**src/rtl/acc_core_p.sv**
```systemverilog
`default_nettype none
// ============================================================================
//  Module   : acc_core_p
//  Purpose  : Parametrised accumulator core with programmable RF/IM,
//             sequential restoring divider, link-register call/return.
//  Revision : 1.0 - initial release
// ============================================================================
module acc_core_p #(
    parameter int DW = 8,
    parameter int AW = 4
) (
    input  logic            main_clk,
    input  logic            rst,
    input  logic            prog_we,
    input  logic [AW-1:0]   prog_addr,
    input  logic [3+AW:0]   prog_data,
    input  logic            rf_we,
    input  logic [AW-1:0]   rf_addr,
    input  logic [DW-1:0]   rf_data,
    input  logic            start,
    output logic            busy,
    output logic            halted,
    output logic [DW-1:0]   out,
    output logic [DW-1:0]   ext,
    output logic            cb
);

    localparam int NW = 1 << AW;
    localparam int CW = $clog2(DW + 1);

    localparam logic [3:0] c_op_misc = 4'h0;
    localparam logic [3:0] c_op_add  = 4'h1;
    localparam logic [3:0] c_op_rsub = 4'h2;
    localparam logic [3:0] c_op_mul  = 4'h3;
    localparam logic [3:0] c_op_div  = 4'h4;
    localparam logic [3:0] c_op_and  = 4'h5;
    localparam logic [3:0] c_op_xor  = 4'h6;
    localparam logic [3:0] c_op_cmp  = 4'h7;
    localparam logic [3:0] c_op_call = 4'h8;
    localparam logic [3:0] c_op_ld   = 4'h9;
    localparam logic [3:0] c_op_st   = 4'hA;
    localparam logic [3:0] c_op_ret  = 4'hB;
    localparam logic [3:0] c_op_jz   = 4'hC;
    localparam logic [3:0] c_op_jc   = 4'hD;
    localparam logic [3:0] c_op_or   = 4'hE;
    localparam logic [3:0] c_op_hlt  = 4'hF;

    localparam logic [AW-1:0] c_sub_shl = AW'(1);
    localparam logic [AW-1:0] c_sub_shr = AW'(2);
    localparam logic [AW-1:0] c_sub_ror = AW'(3);
    localparam logic [AW-1:0] c_sub_rol = AW'(4);
    localparam logic [AW-1:0] c_sub_asr = AW'(5);
    localparam logic [AW-1:0] c_sub_inc = AW'(6);
    localparam logic [AW-1:0] c_sub_dec = AW'(7);

    localparam logic [CW-1:0] c_div_last = CW'(DW);

    typedef enum logic [1:0] {
        S_IDLE = 2'd0,
        S_EXEC = 2'd1,
        S_DIV  = 2'd2,
        S_HALT = 2'd3
    } state_t;

    state_t          state_q, state_d;
    logic [AW-1:0]   pc_q, pc_d, lr_q, lr_d;
    logic [DW-1:0]   acc_q, acc_d, ext_q, ext_d, out_q, out_d;
    logic            cb_q, cb_d;
    logic [DW-1:0]   rem_q, rem_d, quo_q, quo_d, dvs_q, dvs_d;
    logic [CW-1:0]   cnt_q, cnt_d;

    // Storage has no reset: program and data survive rst.
    logic [DW-1:0]   rf_q [NW];
    logic [3+AW:0]   im_q [NW];

    logic            im_wr_en, rf_wr_en;
    logic [AW-1:0]   rf_wr_addr;
    logic [DW-1:0]   rf_wr_data;

    logic [3+AW:0]   instr;
    logic [3:0]      opcode;
    logic [AW-1:0]   operand;
    logic [DW-1:0]   r_val;
    logic [2*DW-1:0] prod;
    logic [DW-1:0]   rem_low;
    logic            rem_ge;

    assign instr   = im_q[pc_q];
    assign opcode  = instr[3+AW -: 4];
    assign operand = instr[AW-1:0];
    assign r_val   = rf_q[operand];
    assign prod    = {{DW{1'b0}}, acc_q} * {{DW{1'b0}}, r_val};

    // Shifted partial remainder is {rem_q[DW-1], rem_low}; a set top bit always exceeds the divisor.
    assign rem_low = {rem_q[DW-2:0], quo_q[DW-1]};
    assign rem_ge  = rem_q[DW-1] | (rem_low >= dvs_q);

    always_comb begin
        state_d    = state_q;
        pc_d       = pc_q;
        lr_d       = lr_q;
        acc_d      = acc_q;
        ext_d      = ext_q;
        cb_d       = cb_q;
        out_d      = out_q;
        rem_d      = rem_q;
        quo_d      = quo_q;
        dvs_d      = dvs_q;
        cnt_d      = cnt_q;
        im_wr_en   = 1'b0;
        rf_wr_en   = 1'b0;
        rf_wr_addr = rf_addr;
        rf_wr_data = rf_data;

        case (state_q)
            S_IDLE, S_HALT: begin
                im_wr_en = prog_we;
                rf_wr_en = rf_we;
                if (start) begin
                    state_d = S_EXEC;
                    pc_d    = '0;
                    acc_d   = '0;
                    ext_d   = '0;
                    cb_d    = 1'b0;
                    lr_d    = '0;
                end
            end
            S_EXEC: begin
                pc_d = pc_q + AW'(1);
                case (opcode)
                    c_op_misc: begin
                        case (operand)
                            c_sub_shl: acc_d = {acc_q[DW-2:0], 1'b0};
                            c_sub_shr: acc_d = {1'b0, acc_q[DW-1:1]};
                            c_sub_ror: acc_d = {acc_q[0], acc_q[DW-1:1]};
                            c_sub_rol: acc_d = {acc_q[DW-2:0], acc_q[DW-1]};
                            c_sub_asr: acc_d = {acc_q[DW-1], acc_q[DW-1:1]};
                            c_sub_inc: {cb_d, acc_d} = {1'b0, acc_q} + {{DW{1'b0}}, 1'b1};
                            c_sub_dec: begin
                                acc_d = acc_q - {{(DW-1){1'b0}}, 1'b1};
                                cb_d  = (acc_q == '0);
                            end
                            default: ;
                        endcase
                    end
                    c_op_add:  {cb_d, acc_d} = {1'b0, acc_q} + {1'b0, r_val};
                    c_op_rsub: begin
                        acc_d = r_val - acc_q;
                        cb_d  = (r_val < acc_q);
                    end
                    c_op_mul:  {ext_d, acc_d} = prod;
                    c_op_div: begin
                        state_d = S_DIV;
                        pc_d    = pc_q;
                        rem_d   = '0;
                        quo_d   = r_val;
                        dvs_d   = acc_q;
                        cnt_d   = '0;
                    end
                    c_op_and:  acc_d = acc_q & r_val;
                    c_op_xor:  acc_d = acc_q ^ r_val;
                    c_op_or:   acc_d = acc_q | r_val;
                    c_op_cmp:  cb_d  = (acc_q < r_val);
                    c_op_call: begin
                        lr_d = pc_q + AW'(1);
                        pc_d = operand;
                    end
                    c_op_ret:  pc_d  = lr_q;
                    c_op_ld:   acc_d = r_val;
                    c_op_st: begin
                        rf_wr_en   = 1'b1;
                        rf_wr_addr = operand;
                        rf_wr_data = acc_q;
                    end
                    c_op_jz:   if (acc_q == '0) pc_d = operand;
                    c_op_jc:   if (cb_q) pc_d = operand;
                    c_op_hlt:  if (operand == '1) state_d = S_HALT;
                    default: ;
                endcase
                if (opcode != c_op_div) out_d = acc_d;
            end
            S_DIV: begin
                if (cnt_q != c_div_last) begin
                    rem_d = rem_ge ? (rem_low - dvs_q) : rem_low;
                    quo_d = {quo_q[DW-2:0], rem_ge};
                    cnt_d = cnt_q + CW'(1);
                end else begin
                    // A zero divisor naturally yields quotient all ones and remainder = dividend.
                    acc_d   = quo_q;
                    ext_d   = rem_q;
                    cb_d    = (dvs_q == '0);
                    out_d   = quo_q;
                    pc_d    = pc_q + AW'(1);
                    state_d = S_EXEC;
                end
            end
            default: state_d = S_IDLE;
        endcase
    end

    always_ff @(posedge main_clk or posedge rst) begin
        if (rst) begin
            state_q <= S_IDLE;
            pc_q    <= '0;
            lr_q    <= '0;
            acc_q   <= '0;
            ext_q   <= '0;
            cb_q    <= 1'b0;
            out_q   <= '0;
            rem_q   <= '0;
            quo_q   <= '0;
            dvs_q   <= '0;
            cnt_q   <= '0;
        end else begin
            state_q <= state_d;
            pc_q    <= pc_d;
            lr_q    <= lr_d;
            acc_q   <= acc_d;
            ext_q   <= ext_d;
            cb_q    <= cb_d;
            out_q   <= out_d;
            rem_q   <= rem_d;
            quo_q   <= quo_d;
            dvs_q   <= dvs_d;
            cnt_q   <= cnt_d;
        end
    end

    always_ff @(posedge main_clk) begin
        if (im_wr_en) im_q[prog_addr] <= prog_data;
        if (rf_wr_en) rf_q[rf_wr_addr] <= rf_wr_data;
    end

    assign busy   = (state_q == S_EXEC) || (state_q == S_DIV);
    assign halted = (state_q == S_HALT);
    assign out    = out_q;
    assign ext    = ext_q;
    assign cb     = cb_q;

endmodule
`default_nettype wire

```
**config.mk**
```make
export PLATFORM = ihp-sg13g2
export DESIGN_NAME = acc_core_p
export DESIGN_NICKNAME = d
export VERILOG_FILES = /design/src/rtl/acc_core_p.sv
export SDC_FILE = /design/constraint.sdc
export NUM_CORES = 1
export LEC_CHECK = 0
export ABC_CLOCK_PERIOD_IN_PS = 7000
export BUFFER_PORTS_ARGS = -buffer_cell sg13g2_buf_1
export CAP_MARGIN = 20
export CORE_UTILIZATION = 40
export CTS_BUF_LIST = sg13g2_buf_16
export CTS_CLUSTER_DIAMETER = 50
export DETAILED_ROUTE_END_ITERATION = 10
export HOLD_SLACK_MARGIN = 0.05
export MAX_ROUTING_LAYER = Metal4
export PLACE_DENSITY = 0.6
export SYNTH_ARGS = -nofsm -noshare
export SYNTH_HDL_FRONTEND = slang
export SYNTH_SLANG_ARGS = --single-unit
```
**constraint.sdc**
```tcl
create_clock -name main_clk -period 7 [get_ports main_clk]
set_clock_uncertainty 0.05 [all_clocks]
set_input_delay 1.05 -clock main_clk [delete_from_list [all_inputs] [get_ports main_clk]]
set_output_delay 1.05 -clock main_clk [all_outputs]
set_load 0.1 [all_outputs]
```
== Word-level counts from Yosys, hierarchy flattened ==
Memory sizes are Yosys's and may differ from the RTL's.
Index checks and enable logic that the tools add are counted.

* Input port bits: 29
* Output and inout port bits: 19
* RAM bits: 256
* Flip-flop bits (word level): 63
* Word-level logic and storage cells: 134
* Memories: 2

{| class="wikitable"
|+ Memory list
! name !! depth !! bits a word !! read ports !! clocked after memory_dff !! write ports !! RTL line !! source
|-
| im_q || 16 || 8 || 1 || 0 || 1 || 74 || <nowiki>logic [3+AW:0] im_q [NW];</nowiki>
|-
| rf_q || 16 || 8 || 1 || 0 || 1 || 73 || <nowiki>logic [DW-1:0] rf_q [NW];</nowiki>
|}

* Bitwise logic cells: 4
* Add/subtract/negate cells: 7
* Reduce and logical (&&, ||, !) cells: 17
* Eq/ne operators: 40
* Muxes and demuxes: 49
* Order comparisons: 3
* $mul: 1

{| class="wikitable"
|+ Operator list
! cell !! number
|-
| 2-to-1 mux 8 bit || 12
|-
| one-hot mux 8 bit (8 select lines) || 1
|-
| one-hot mux 8 bit (7 select lines) || 1
|-
| one-hot mux 8 bit (2 select lines) || 3
|-
| one-hot mux 8 bit (3 select lines) || 2
|-
| == test 4 bit (second input constant) || 9
|-
| 2-to-1 mux 4 bit || 9
|-
| == test 4 x 3 -> 1 bit (second input constant) || 8
|-
| one-hot mux 4 bit (5 select lines) || 1
|-
| == test 4 x 2 -> 1 bit (second input constant) || 4
|-
| zero test 8 bit || 2
|-
| less-than comparator 8 bit || 2
|-
| multiplier 8 x 8 -> 16 bit || 1
|-
| one-hot mux 4 bit (2 select lines) || 2
|-
| subtractor 8 bit || 2
|-
| AND reduction 3 bit || 5
|-
| one-hot mux 4 bit (3 select lines) || 1
|-
| != test 2 bit (second input constant) || 5
|-
| adder 8 x 1 -> 9 bit (second input constant) || 1
|-
| adder 8 x 8 -> 9 bit || 1
|-
| adder 4 x 1 -> 4 bit (second input constant) || 2
|-
| AND 8 bit || 1
|-
| == test 4 x 1 -> 1 bit (second input constant) || 2
|-
| >= comparator 8 bit || 1
|-
| 26 further kinds || 43
|}

== Logic depth before layout (Yosys ltp) ==
Gate-level depths: netlist of the first run.
An unclocked memory read counts as a cell.

* Depth after elaboration: 6
* Mapped depth: 29
* Depth with buffers taken out: 20

== Worst setup path after synthesis of the first run ==
No wires, ideal clock.

* Path type: reg2reg
* Start: register pc_q[1]
* End: register ext_q[7] (netlist: ext[7])
* Data arrival time: 3.520 ns
* Slack: 3.293 ns
* Path buffers: 6
* Required time: 6.812 ns
* Period minus slack after synthesis: 3.707 ns
* Stages on the path, launching flop included: 26
* Cell sequence: dfrbpq_1 buf_8 buf_16 mux2_1 mux4_1 a221oi_1 buf_2 buf_8 buf_4 mux4_1 mux2_1 a22oi_1 xor2_1 xor2_1 a221oi_1 xor2_1 xnor2_1 nand3_1 a221oi_1 nor2_2 a22oi_1 buf_1 nor3_1 a21o_1 a21o_1 a221oi_1

* Cells in the longest elaborated chain, start to end: 5
* Elaborated cells on any way between the ends: 8
* Classes of those cells: mul: 1; eq/ne: 2; mux: 2; reduce/logical: 1; memory: 2

{| class="wikitable"
|+ Ends and longest elaborated chain
! what !! RTL line !! source
|-
| start: declaration || 66 || <nowiki>logic [AW-1:0] pc_q, pc_d, lr_q, lr_d;</nowiki>
|-
| start signal: assignment || 216 || <nowiki>pc_q <= pc_d;</nowiki>
|-
| memory read (16 x 8 bit) * || -- ||
|-
| memory read (16 x 8 bit) || -- ||
|-
| multiplier 8 x 8 -> 16 bit || 92 || <nowiki>assign prod = {{DW{1'b0}}, acc_q} * {{DW{1'b0}}, r_val};</nowiki>
|-
| 2-to-1 mux 8 bit || 130 || <nowiki>case (opcode)</nowiki>
|-
| one-hot mux 8 bit (3 select lines) || 115 || <nowiki>case (state_q)</nowiki>
|-
| end signal: assignment || 219 || <nowiki>ext_q <= ext_d;</nowiki>
|-
| end: declaration || 67 || <nowiki>logic [DW-1:0] acc_q, acc_d, ext_q, ext_d, out_q, out_d;</nowiki>
|}

Mark *: on every way between the ends. The rest lies on a longest branch, timed or not. The select of a mux whose other input is x is not followed.
A chain may end at the register's enable or synchronous reset.

== Worst setup path after layout of the first run ==
* Start: register pc_q[0]
* End: register ext_q[4] (netlist: ext[4])

Same word-level chain as after synthesis.

==> flow_metrics.py, run 1 <==
metrics = {
    "yosys": {
        "synth_common_cells": "dfrbpq_1, mux2_1, buf_1",
        "synth_top_flop_cell": "dfrbpq_1",
        "synth_cells": 2327,
        "synth.ff_latch_count": 319,
        "synth_top_area_cell": "dfrbpq_1",
        "synth_most_common_cell": "dfrbpq_1",
        "yosysUniqueCellTypes": 38,
        "synth_top_area_share_pct": 40.9,
        "synth-seq-area-share_pct": 40.9,
        "synth_warnings": 1,
        "syn_avg_cell_area_um2": 16.4,
        "synth_area_um2": 38200,
        "yosys-top-cells-area": "dfrbpq_1, mux2_1, mux4_1",
    },
    "cells_and_area": {
        "area_growth_pct": 12.4,
        "diodes": 0,
        "drive_gt1_share_pct": 4.33,
        "layout.cells.non_filler": 2655,
        "nNetsFinal": 2646,
    },
    "detailed_routing": {
        "wl_per_cell_um": 30.8,
        "wl_metal2_mm": 40.2,
        "routed-via-count": 17500,
        "ant_nets": 0,
        "wirelength_mm": 81.8,
        "wl_metal4_mm": 4.01,
        "viasPerCell": 6.61,
        "drtIter0Drc": 1055,
        "metal3_length_mm": 37.7,
        "drt_first_pass_iters": 5,
        "drcViolationCount": 0,
    },
    "place": {
        "dpl.cell_count": 2550,
        "dp.final_hpwl_mm": 63.3,
        "place_congestion": 0.597,
        "port_buffers": 47,
    },
    "sta": {
        "drv_fanout": 0,
        "period_share_pct": 78.4,
        "rsz0062_at_grt": "false",
        "drv_slew": 0,
        "setup_tns_ps": 0,
        "period_needed_ps": 5490,
        "hold_violations": 0,
        "tightest_slew_ps": 1060,
        "timing.fmax_ghz": 0.182,
        "setup_viol": 0,
        "relSlewSlack_pct": 57.8,
    },
    "worst_setup_path": {
        "crit_family": "simple AND/OR/NAND/NOR gates",
        "path_buf_inv": 4,
        "cp_slowest_cell": "nor4_2",
        "cp.arrival_ps": 5580,
        "crit_path_end_kind": "flop",
        "critPathRequiredTime_ps": 7090,
        "setup.worst_path.start_class": "flop",
        "critical-path-max-stage-delay_ps": 490,
        "cp_max_fo": 8,
        "worst-setup-path-type": "reg -> reg",
        "crit_path_cell_trace": "buf_1, buf_1, mux4_1, a22oi_1, nand2_1, buf_1, nand2_1, a221oi_1, nor4_2, buf_1, nor2_1, nor2b_1, xnor2_1, xnor2_1, xor2_1, xnor2_1, xnor2_1, a221oi_1, o21ai_1, a21oi_2, or4_1, a22oi_1, nand2_1, a221oi_1",
    },
    "power_and_ir_drop": {
        "ir_drop_uv": 10000,
        "switching_share_pct": 16.0,
        "p_seq_share_pct": 52.0,
        "p_switching_uw": 737,
        "power.leakage_nw": 3460,
        "p_int_mw": 3.88,
        "powerDensity_nw_per_um2": 108,
        "p_comb_share_pct": 1.3,
        "clockPowerShare_pct": 46.7,
    },
    "clock_network": {
        "htreeDepth": 3,
        "clk_pin_slew_worst_paths_ps": 20,
        "cts_tree": "done",
        "ctsHoldBuffers": 0,
        "root_buffer": "buf_16",
        "clk-insertion-delay-late_ps": 290,
        "clock-sinks": 319,
        "cts_setup_buffers": 0,
        "cts_buffer_depth": 3,
        "cts_made_buffers": 65,
        "cts_resized": 0,
    },
    "worst_hold_path": {
        "hp-class": "reg -> reg",
    },
    "global_route": {
        "grt_pass1_wl_mm": 126,
        "grt_start_max_net_pins": 9,
        "globalRouteTotalUtil_pct": 12.3,
        "grt_pass1_vias": 17800,
        "gr-total-overflow": 0,
        "antenna_found_initial": 0,
    },
    "run_status": {
        "status": "completed",
    },
    "flow_run": {
        "drv_cap": 0,
    },
    "die": {
        "die_width_um": 344,
        "num_io_pins": 48,
        "start_util_pct": 40.4,
        "num_rows": 81,
        "die_area_um2": 118000,
        "tapCellCount": 0,
        "die_h_um": 344,
        "core_area_um2": 94500,
    },
}
-- final timing paths --
path / start / depth (start not counted) / endpoint / slack, ps
setup / recovery: pc_q[0] / 24 / ext[4] / 1510
hold / removal: ext[1] / 2 / ext[1] / 230
setup reg to reg: pc_q[0] / 24 / ext[4] / 1510
hold reg to reg: ext[1] / 2 / ext[1] / 230
max in group asynchronous: rst / 6 / ext[3] / 4920
min in group asynchronous: rst / 2 / out[2] / 970
-- metal layers --
layer   vias to the layer above  GRT usage, %  part of all wire (%)
Metal2                     8178          21.0                    49
Metal5                        -             -                     0
Metal1                     8772             -                     -
Metal3                      597          15.0                    46
Metal4                        0         0.346                   4.9
-- sequential cells by signal, summed over array words and instances (netlist names) --
register	flops
lr_q	4
out	8
cb	1
im_q	128
quo_q	8
rem_q	8
acc_q	8
pc_q	4
rf_q	128
cnt_q	4
state_q	2
dvs_q	8
ext	8
-- cells in the final DEF, fill, tap and decap left out, types with 14 or more instances in the layout --
cell and instances:
inv_4 18, mux2_1 279, buf_16 69, xnor2_1 84, nor2_1 187, and4_1 14
a22oi_1 76, xor2_1 39, nand3_1 56, nand2_1 224, nor2b_1 27, nor3_1 39
dfrbpq_1 319, nor4_1 17, a21oi_1 125, mux4_1 51, tiehi 256, buf_1 244
nand2b_1 25, o21ai_1 197, a21o_1 22, a221oi_1 68, and2_1 34, inv_1 105
-- cells by family (layout without fill, tap and decap cells) --
logic type	Yosys count	after routing	synth area share, %
XOR/XNOR	123	123	4.68
AND/OR/NAND/NOR	690	690	15.3
multiplexers	330	330	18.4
flip-flops	319	319	40.9
AO/OA/AOI/OAI	489	489	13.2
other	1	256	0.0190
buffers and inverters	375	448	7.49
-- layout make-up --
class                   count  area (µm²)
fillers                  5583       51600
multi-input cells        1632       19700
flip-flops and latches    319       15600
clock buffers              69        3130
tie cells                 256        1860
repair buffers            244        1770
inverters                  99         541
clock inverters            36         314
-- power by group through the flow --
stage / logic (mW) / clock network (mW) / registers, mW
2_1_floorplan: 0.0400 / 0 / 2.42
3_3_place_gp: 0.0557 / 0 / 2.42
3_5_place_dp: 0.0567 / 0 / 2.42
4_1_cts: 0.0570 / 2.17 / 2.40
5_1_grt: 0.0679 / 2.24 / 2.40
6_report: 0.0592 / 2.16 / 2.40
-- per-stage QoR --
stage | hold WS, ps | instance area, µm² | power (mW) | util (%) | setup slack (ps)
after floorplan | 219 | 40000 | 2.46 | - | 3290
after global placement | 222 | 39500 | 2.47 | 41.8 | 1590
after detailed placement | 227 | 39500 | 2.47 | 41.8 | 1520
after CTS | 233 | 42900 | 4.63 | 45.4 | 1470
after global routing | 253 | 42900 | 4.71 | 45.4 | 994
final | 233 | 42900 | 4.62 | 45.4 | 1510
-- worst reg2reg max path: stages (launching register included) --
cell and delay (ps):
dfrbpq_1 220, buf_1 300, buf_1 420, mux4_1 330
a22oi_1 130, nand2_1 170, buf_1 300, nand2_1 290
a221oi_1 110, nor4_2 490, buf_1 310, nor2_1 150
nor2b_1 110, xnor2_1 110, xnor2_1 200, xor2_1 170
xnor2_1 140, xnor2_1 210, a221oi_1 200, o21ai_1 240
a21oi_2 130, or4_1 220, a22oi_1 130, nand2_1 80
a221oi_1 150
(Power assumes the default switching activity.)
==> inputs of run 2 (changes only) <==
ABC_CLOCK_PERIOD_IN_PS = 5000   (was 7000)
PLACE_DENSITY = 0.62   (was 0.6)
clock period = 5 ns   (was 7 ns; I/O delays follow)
==> run 2 against run 1 <==
Compared with the run above:
- clock power grew 42%
- flip-flop and latch count is the same
- sequential power grew 40%
- combinational power grew 41%
- critical path depth grew 2
- global-route usage is essentially flat
- cell count grew 0.45%
- count of clock-buffer cells in the layout grew 3
- via count is essentially flat
- highest routed layer unchanged
==> flow_metrics.py, run 2 (synthesis results as in run 1) <==
metrics = {
    "run_status": {
        "status": "completed",
    },
    "sta": {
        "period_needed_ps": 4620,
        "drv_slew": 0,
        "tightest_slew_ps": 1020,
        "period_share_pct": 92.3,
        "timing.fmax_ghz": 0.217,
        "setup_tns_ps": 0,
        "rsz0062_at_grt": "false",
        "drv_fanout": 0,
        "hold_violations": 0,
        "setup_viol": 0,
        "relSlewSlack_pct": 59.3,
    },
    "place": {
        "dpl.cell_count": 2568,
        "dp.final_hpwl_mm": 64.9,
        "port_buffers": 47,
        "place_congestion": 0.612,
        "dpl_cell_area_um2": 39700,
    },
    "worst_setup_path": {
        "critPathRequiredTime_ps": 5120,
        "critical-path-max-stage-delay_ps": 290,
        "reg2reg_slack_ps": 380,
        "timing.critical_path.mode_cell": "buf_1",
        "cp.arrival_ps": 4740,
        "cp_max_fo": 8,
        "cp_slowest_cell": "xnor2_1",
        "r2r_cells": 26,
        "crit_family": "simple AND/OR/NAND/NOR gates",
        "crit_path_end_kind": "flop",
        "r2r_end": "ext[5]",
        "setup.worst_path.start_class": "flop",
        "worst-setup-path-type": "reg -> reg",
        "path_buf_inv": 6,
        "r2r_start": "pc_q[1]",
    },
    "worst_hold_path": {
        "hold_path_depth": 2,
        "worstHoldStart": "ext[2]",
        "min_to": "ext[2]",
        "hp-class": "reg -> reg",
    },
    "cells_and_area": {
        "final_area_um2": 43200,
        "area_growth_pct": 13.1,
        "final_cell_mix": "dfrbpq_1, mux2_1, tiehi",
        "drive_gt1_share_pct": 4.69,
        "fill_cells": 5477,
        "final_common_cell": "dfrbpq_1",
        "diodes": 0,
        "nNetsFinal": 2660,
        "register_area_um2": 15600,
        "multi_input_area_um2": 19700,
        "layout.cells.non_filler": 2667,
        "reg.largest.list": "im_q (128), rf_q (128)",
    },
    "power_and_ir_drop": {
        "powerDensity_nw_per_um2": 151,
        "p_seq_share_pct": 51.7,
        "p_switching_mw": 1.01,
        "switching_share_pct": 15.5,
        "ir_drop_uv": 3440,
        "power.leakage_nw": 3470,
        "clockPowerShare_pct": 47.1,
        "p_comb_share_pct": 1.3,
        "p_int_mw": 5.50,
    },
    "clock_network": {
        "cts_tree": "done",
        "cts_made_buffers": 61,
        "clock-sinks": 319,
        "htreeDepth": 3,
        "root_buffer": "buf_16",
        "clk_pin_slew_worst_paths_ps": 20,
        "clk-insertion-delay-late_ps": 290,
        "cts_buffer_depth": 3,
    },
    "global_route": {
        "grt_start_max_net_pins": 9,
        "gr-total-overflow": 0,
        "antenna_found_initial": 0,
        "grt_pass1_vias": 17800,
        "grt_pass1_wl_mm": 126,
        "globalRouteTotalUtil_pct": 12.4,
    },
    "die": {
        "die_h_um": 344,
        "num_rows": 81,
        "tapCellCount": 0,
        "die_area_um2": 118000,
        "start_util_pct": 40.4,
        "core_area_um2": 94500,
        "num_io_pins": 48,
        "die_width_um": 344,
    },
    "detailed_routing": {
        "routed-via-count": 17500,
        "drcViolationCount": 0,
        "drt_first_pass_iters": 5,
        "viasPerCell": 6.58,
        "wl_per_cell_um": 30.9,
        "ant_nets": 0,
        "drtIter0Drc": 1256,
        "wirelength_mm": 82.4,
    },
    "flow_run": {
        "drv_cap": 0,
    },
}
==> run 2: changes by cell type in the layout (fill, tap and decap cells not counted), moves of 2 or more <==
cell    previous run  this run
buf_2              0         9
inv_4             18        10
buf_1            244       248
buf_4              0         4
buf_16            69        72
inv_2             12         9
inv_1            105       107
==> run 2: routing by layer <==
| metal | vias to the layer above | wire, µm | global-route usage (%) |
|---|---|---|---|
| Metal4 | 0 | 4260 | 0.481 |
| Metal3 | 623 | 37200 | 14.6 |
| Metal5 | - | 0 | - |
| Metal2 | 8117 | 41000 | 21.4 |
| Metal1 | 8809 | - | - |
==> run 2: power by group through the flow <==
stage / sequential [mW] / combinational, mW / clock, mW
global placement: 3.39 / 0.0772 / 0
detailed placement: 3.39 / 0.0794 / 0
finish: 3.36 / 0.0835 / 3.06
global route: 3.36 / 0.0948 / 3.18
CTS: 3.36 / 0.0799 / 3.08
floorplan: 3.39 / 0.0559 / 0
==> run 2: repair_timing <==
item | 4_1_cts | 5_1_grt
hold buffers | 0 | 0
setup buffers | 0 | 0
resized for setup | 0 | 4
endpoints found under the setup margin | 0 | 5
==> run 2: layout make-up <==
cell class	instances	area share [%]
Clock buffer	72	7.57
Clock inverter	27	0.500
Inverter	99	1.25
Multi-Input combinational cell	1632	45.6
Sequential cell	319	36.2
Tie cell	256	4.30
Timing Repair Buffer	262	4.55
==> run 2: how the worst max path moves through the flow <==
| stage | cells past startpoint | endpoint | start |
|---|---|---|---|
| 6_report | 26 | ext[5] | pc_q[1] |
| 5_1_grt | 25 | ext[7] | pc_q[1] |
| 4_1_cts | 22 | ext[7] | pc_q[0] |
| 3_5_place_dp | 22 | ext[7] | pc_q[0] |
| 3_3_place_gp | 21 | ext[7] | pc_q[0] |
| 2_1_floorplan | 25 | ext[7] | pc_q[1] |
==> run 2: metrics by stage <==
stage / total power, mW / util (%) / setup slack (ps) / hold slack (ps)
finish: 6.51 / 45.7 / 384 / 232
detailed placement: 3.47 / 42.0 / 221 / 225
floorplan: 3.44 / - / 1290 / 219
global route: 6.64 / 45.7 / 42.9 / 250
global placement: 3.46 / 42.0 / 365 / 221
CTS: 6.52 / 45.7 / 216 / 231
==> run 2: worst register-to-register path, stage delays in order (launching register included) <==
cell	delay, ps
dfrbpq_1	260
buf_1	240
mux2_1	160
nor2_1	60
nor4_2	270
buf_1	210
buf_1	150
buf_1	180
a221oi_1	70
a221oi_1	260
nor4_2	160
buf_1	150
nor2_1	140
xor2_1	150
xnor2_1	290
a21o_1	190
a221oi_1	90
a21oi_1	200
nor3_1	100
nor4_1	160
buf_1	190
nand2b_1	110
o21ai_1	80
or4_1	190
a22oi_1	130
mux2_1	190
and2_1	70
==> inputs of run 3 (changes only) <==
CORE_UTILIZATION = 35   (was 40)
PLACE_DENSITY = 0.56   (was 0.62)
==> run 3 against run 2 <==
Compared with the run above:
- first-iteration DRC count decreased by 8.6%
- worst hold slack got worse by 1.6 ps
- via count decreased by 0.50%
- wire length increased by 2.1%
- sequential share of layout area about the same
- non-clock buffer count decreased by 2
- total power decreased by 0.47%
- critical path depth decreased by 3
- worst setup slack got worse by 30 ps
- count of clock-buffer cells in the layout decreased by 2
- final area about the same
- critical path type unchanged
- largest cell class unchanged
- largest power group unchanged
- highest routed layer unchanged
==> flow_metrics.py, run 3 (synthesis results as in run 1) <==
metrics = {
    "clock_network": {
        "clock-sinks": 319,
        "cts_tree": "done",
        "ctsHoldBuffers": 0,
        "clk_pin_slew_worst_paths_ps": 20,
        "cts_buffer_depth": 3,
        "cts_setup_buffers": 0,
        "cts_made_buffers": 65,
        "cts_resized": 0,
        "clk-insertion-delay-late_ps": 300,
        "root_buffer": "buf_16",
        "htreeDepth": 3,
    },
    "sta": {
        "period_share_pct": 92.9,
        "tightest_slew_ps": 1050,
        "rsz0062_at_grt": "false",
        "setup_viol": 0,
        "setup_tns_ps": 0,
        "setup_ws_ps": 355,
        "hold_violations": 0,
        "timing.fmax_ghz": 0.215,
        "period_needed_ps": 4650,
        "drv_fanout": 0,
        "relSlewSlack_pct": 58.1,
        "drv_slew": 0,
        "holdWs_ps": 230,
    },
    "worst_setup_path": {
        "r2r_start": "pc_q[1]",
        "worst-setup-path-type": "reg -> reg",
        "r2r_cells": 23,
        "cp_max_fo": 8,
        "r2r_end": "ext[5]",
        "cp_slowest_cell": "dfrbpq_1",
        "setup.worst_path.start_class": "flop",
        "crit_path_cell_trace": "buf_2, buf_1, mux4_1, a22oi_1, and2_1, buf_2, buf_1, mux4_1, a21o_1, a22oi_1, xnor2_1, or3_1, nand3_1, a221oi_1, xnor2_1, xnor2_1, a221oi_1, o21ai_1, a21oi_2, or4_1, a22oi_1, mux2_1, and2_1",
        "cp.arrival_ps": 4770,
        "critPathRequiredTime_ps": 5130,
        "critical-path-max-stage-delay_ps": 300,
        "reg2reg_slack_ps": 350,
        "crit_family": "compound AO/OA/AOI/OAI gates",
        "crit_path_end_kind": "flop",
        "path_buf_inv": 4,
    },
    "power_and_ir_drop": {
        "ir_drop_uv": 3550,
        "powerDensity_nw_per_um2": 150,
        "power.leakage_nw": 4240,
    },
    "detailed_routing": {
        "routed-via-count": 17500,
        "metal3_length_mm": 39.1,
        "drt_first_pass_iters": 6,
        "drcViolationCount": 0,
        "drtIter0Drc": 1148,
        "viasPerCell": 6.54,
        "wl_per_cell_um": 31.5,
        "wl_metal2_mm": 41.0,
        "wirelength_mm": 84.1,
        "wl_metal4_mm": 4.01,
        "ant_nets": 0,
    },
    "cells_and_area": {
        "drive_gt1_share_pct": 4.57,
        "fill_cells": 6562,
        "area_growth_pct": 13.0,
        "diodes": 0,
        "final_area_um2": 43100,
        "final_cell_mix": "dfrbpq_1, mux2_1, tiehi",
        "final_common_cell": "dfrbpq_1",
        "nNetsFinal": 2662,
        "reg.largest.list": "im_q (128), rf_q (128)",
    },
    "die": {
        "start_util_pct": 35.6,
        "tapCellCount": 0,
        "die_h_um": 365,
        "num_rows": 86,
        "die_width_um": 365,
        "core_area_um2": 107000,
        "die_area_um2": 133000,
        "num_io_pins": 48,
    },
    "global_route": {
        "antenna_found_initial": 0,
        "gr-total-overflow": 0,
        "grt_start_max_net_pins": 9,
        "grt_pass1_vias": 17800,
        "grt_pass1_wl_mm": 127,
        "globalRouteTotalUtil_pct": 11.2,
    },
    "worst_hold_path": {
        "hold_path_depth": 2,
        "min_to": "state_q[1]",
        "worstHoldStart": "state_q[1]",
        "hp-class": "reg -> reg",
    },
    "place": {
        "pre_cts_ws_ps": 348,
        "place_congestion": 0.645,
        "dp.final_hpwl_mm": 65.7,
        "port_buffers": 47,
        "dpl_cell_area_um2": 39700,
    },
    "run_status": {
        "status": "completed",
    },
    "flow_run": {
        "drv_cap": 0,
    },
}
==> run 3: worst min-delay path, delay by kind of cell, from the launching register on <==
kind	cells	cell delay [ps]
AO/OA/AOI/OAI	1	40
flip-flops	1	170
AND/OR/NAND/NOR	1	40
==> run 3: area by class of cell <==
cell class / count / area, µm² / area share (%)
clock buffer: 70 / 3180 / 7.36
clock inverter: 34 / 281 / 0.652
timing repair buffer: 260 / 1970 / 4.58
multi-input combinational: 1632 / 19700 / 45.6
sequential: 319 / 15600 / 36.2
inverter: 99 / 541 / 1.25
tie: 256 / 1860 / 4.31
==> run 3: report_power, final <==
part | switching (mW) | internal, mW
clock network | 0.956 | 2.07
logic | 0.0623 | 0.0192
registers | 0.00327 | 3.36
total | 1.02 | 5.45
==> run 3: how the worst max path moves through the flow <==
stage / from / endpoint / slack (ps) / cells after the start
floorplan: pc_q[1] / ext[7] / 1290 / 25
global placement: pc_q[0] / ext[5] / 460 / 23
detailed placement: pc_q[0] / ext[5] / 350 / 24
CTS: pc_q[0] / ext[5] / 320 / 24
global route: pc_q[0] / ext[4] / 0.3 / 22
finish: pc_q[1] / ext[5] / 350 / 23
==> run 3: layer usage <==
| layer | vias to the layer above | global-route usage (%) | part of all wire (%) |
|---|---|---|---|
| Metal4 | 0 | 0.429 | 4.8 |
| Metal3 | 576 | 13.7 | 47 |
| Metal5 | - | - | 0 |
| Metal1 | 8805 | - | - |
| Metal2 | 8081 | 18.7 | 49 |
==> run 3: stage by stage <==
step,power (mW),cells,utilization (%)
final,6.48,2670,40.2
after CTS,6.49,2668,40.2
after detailed placement,3.46,2564,37.0
after floorplan,3.44,2582,-
after global routing,6.60,2670,40.2
after global placement,3.46,2564,37.0
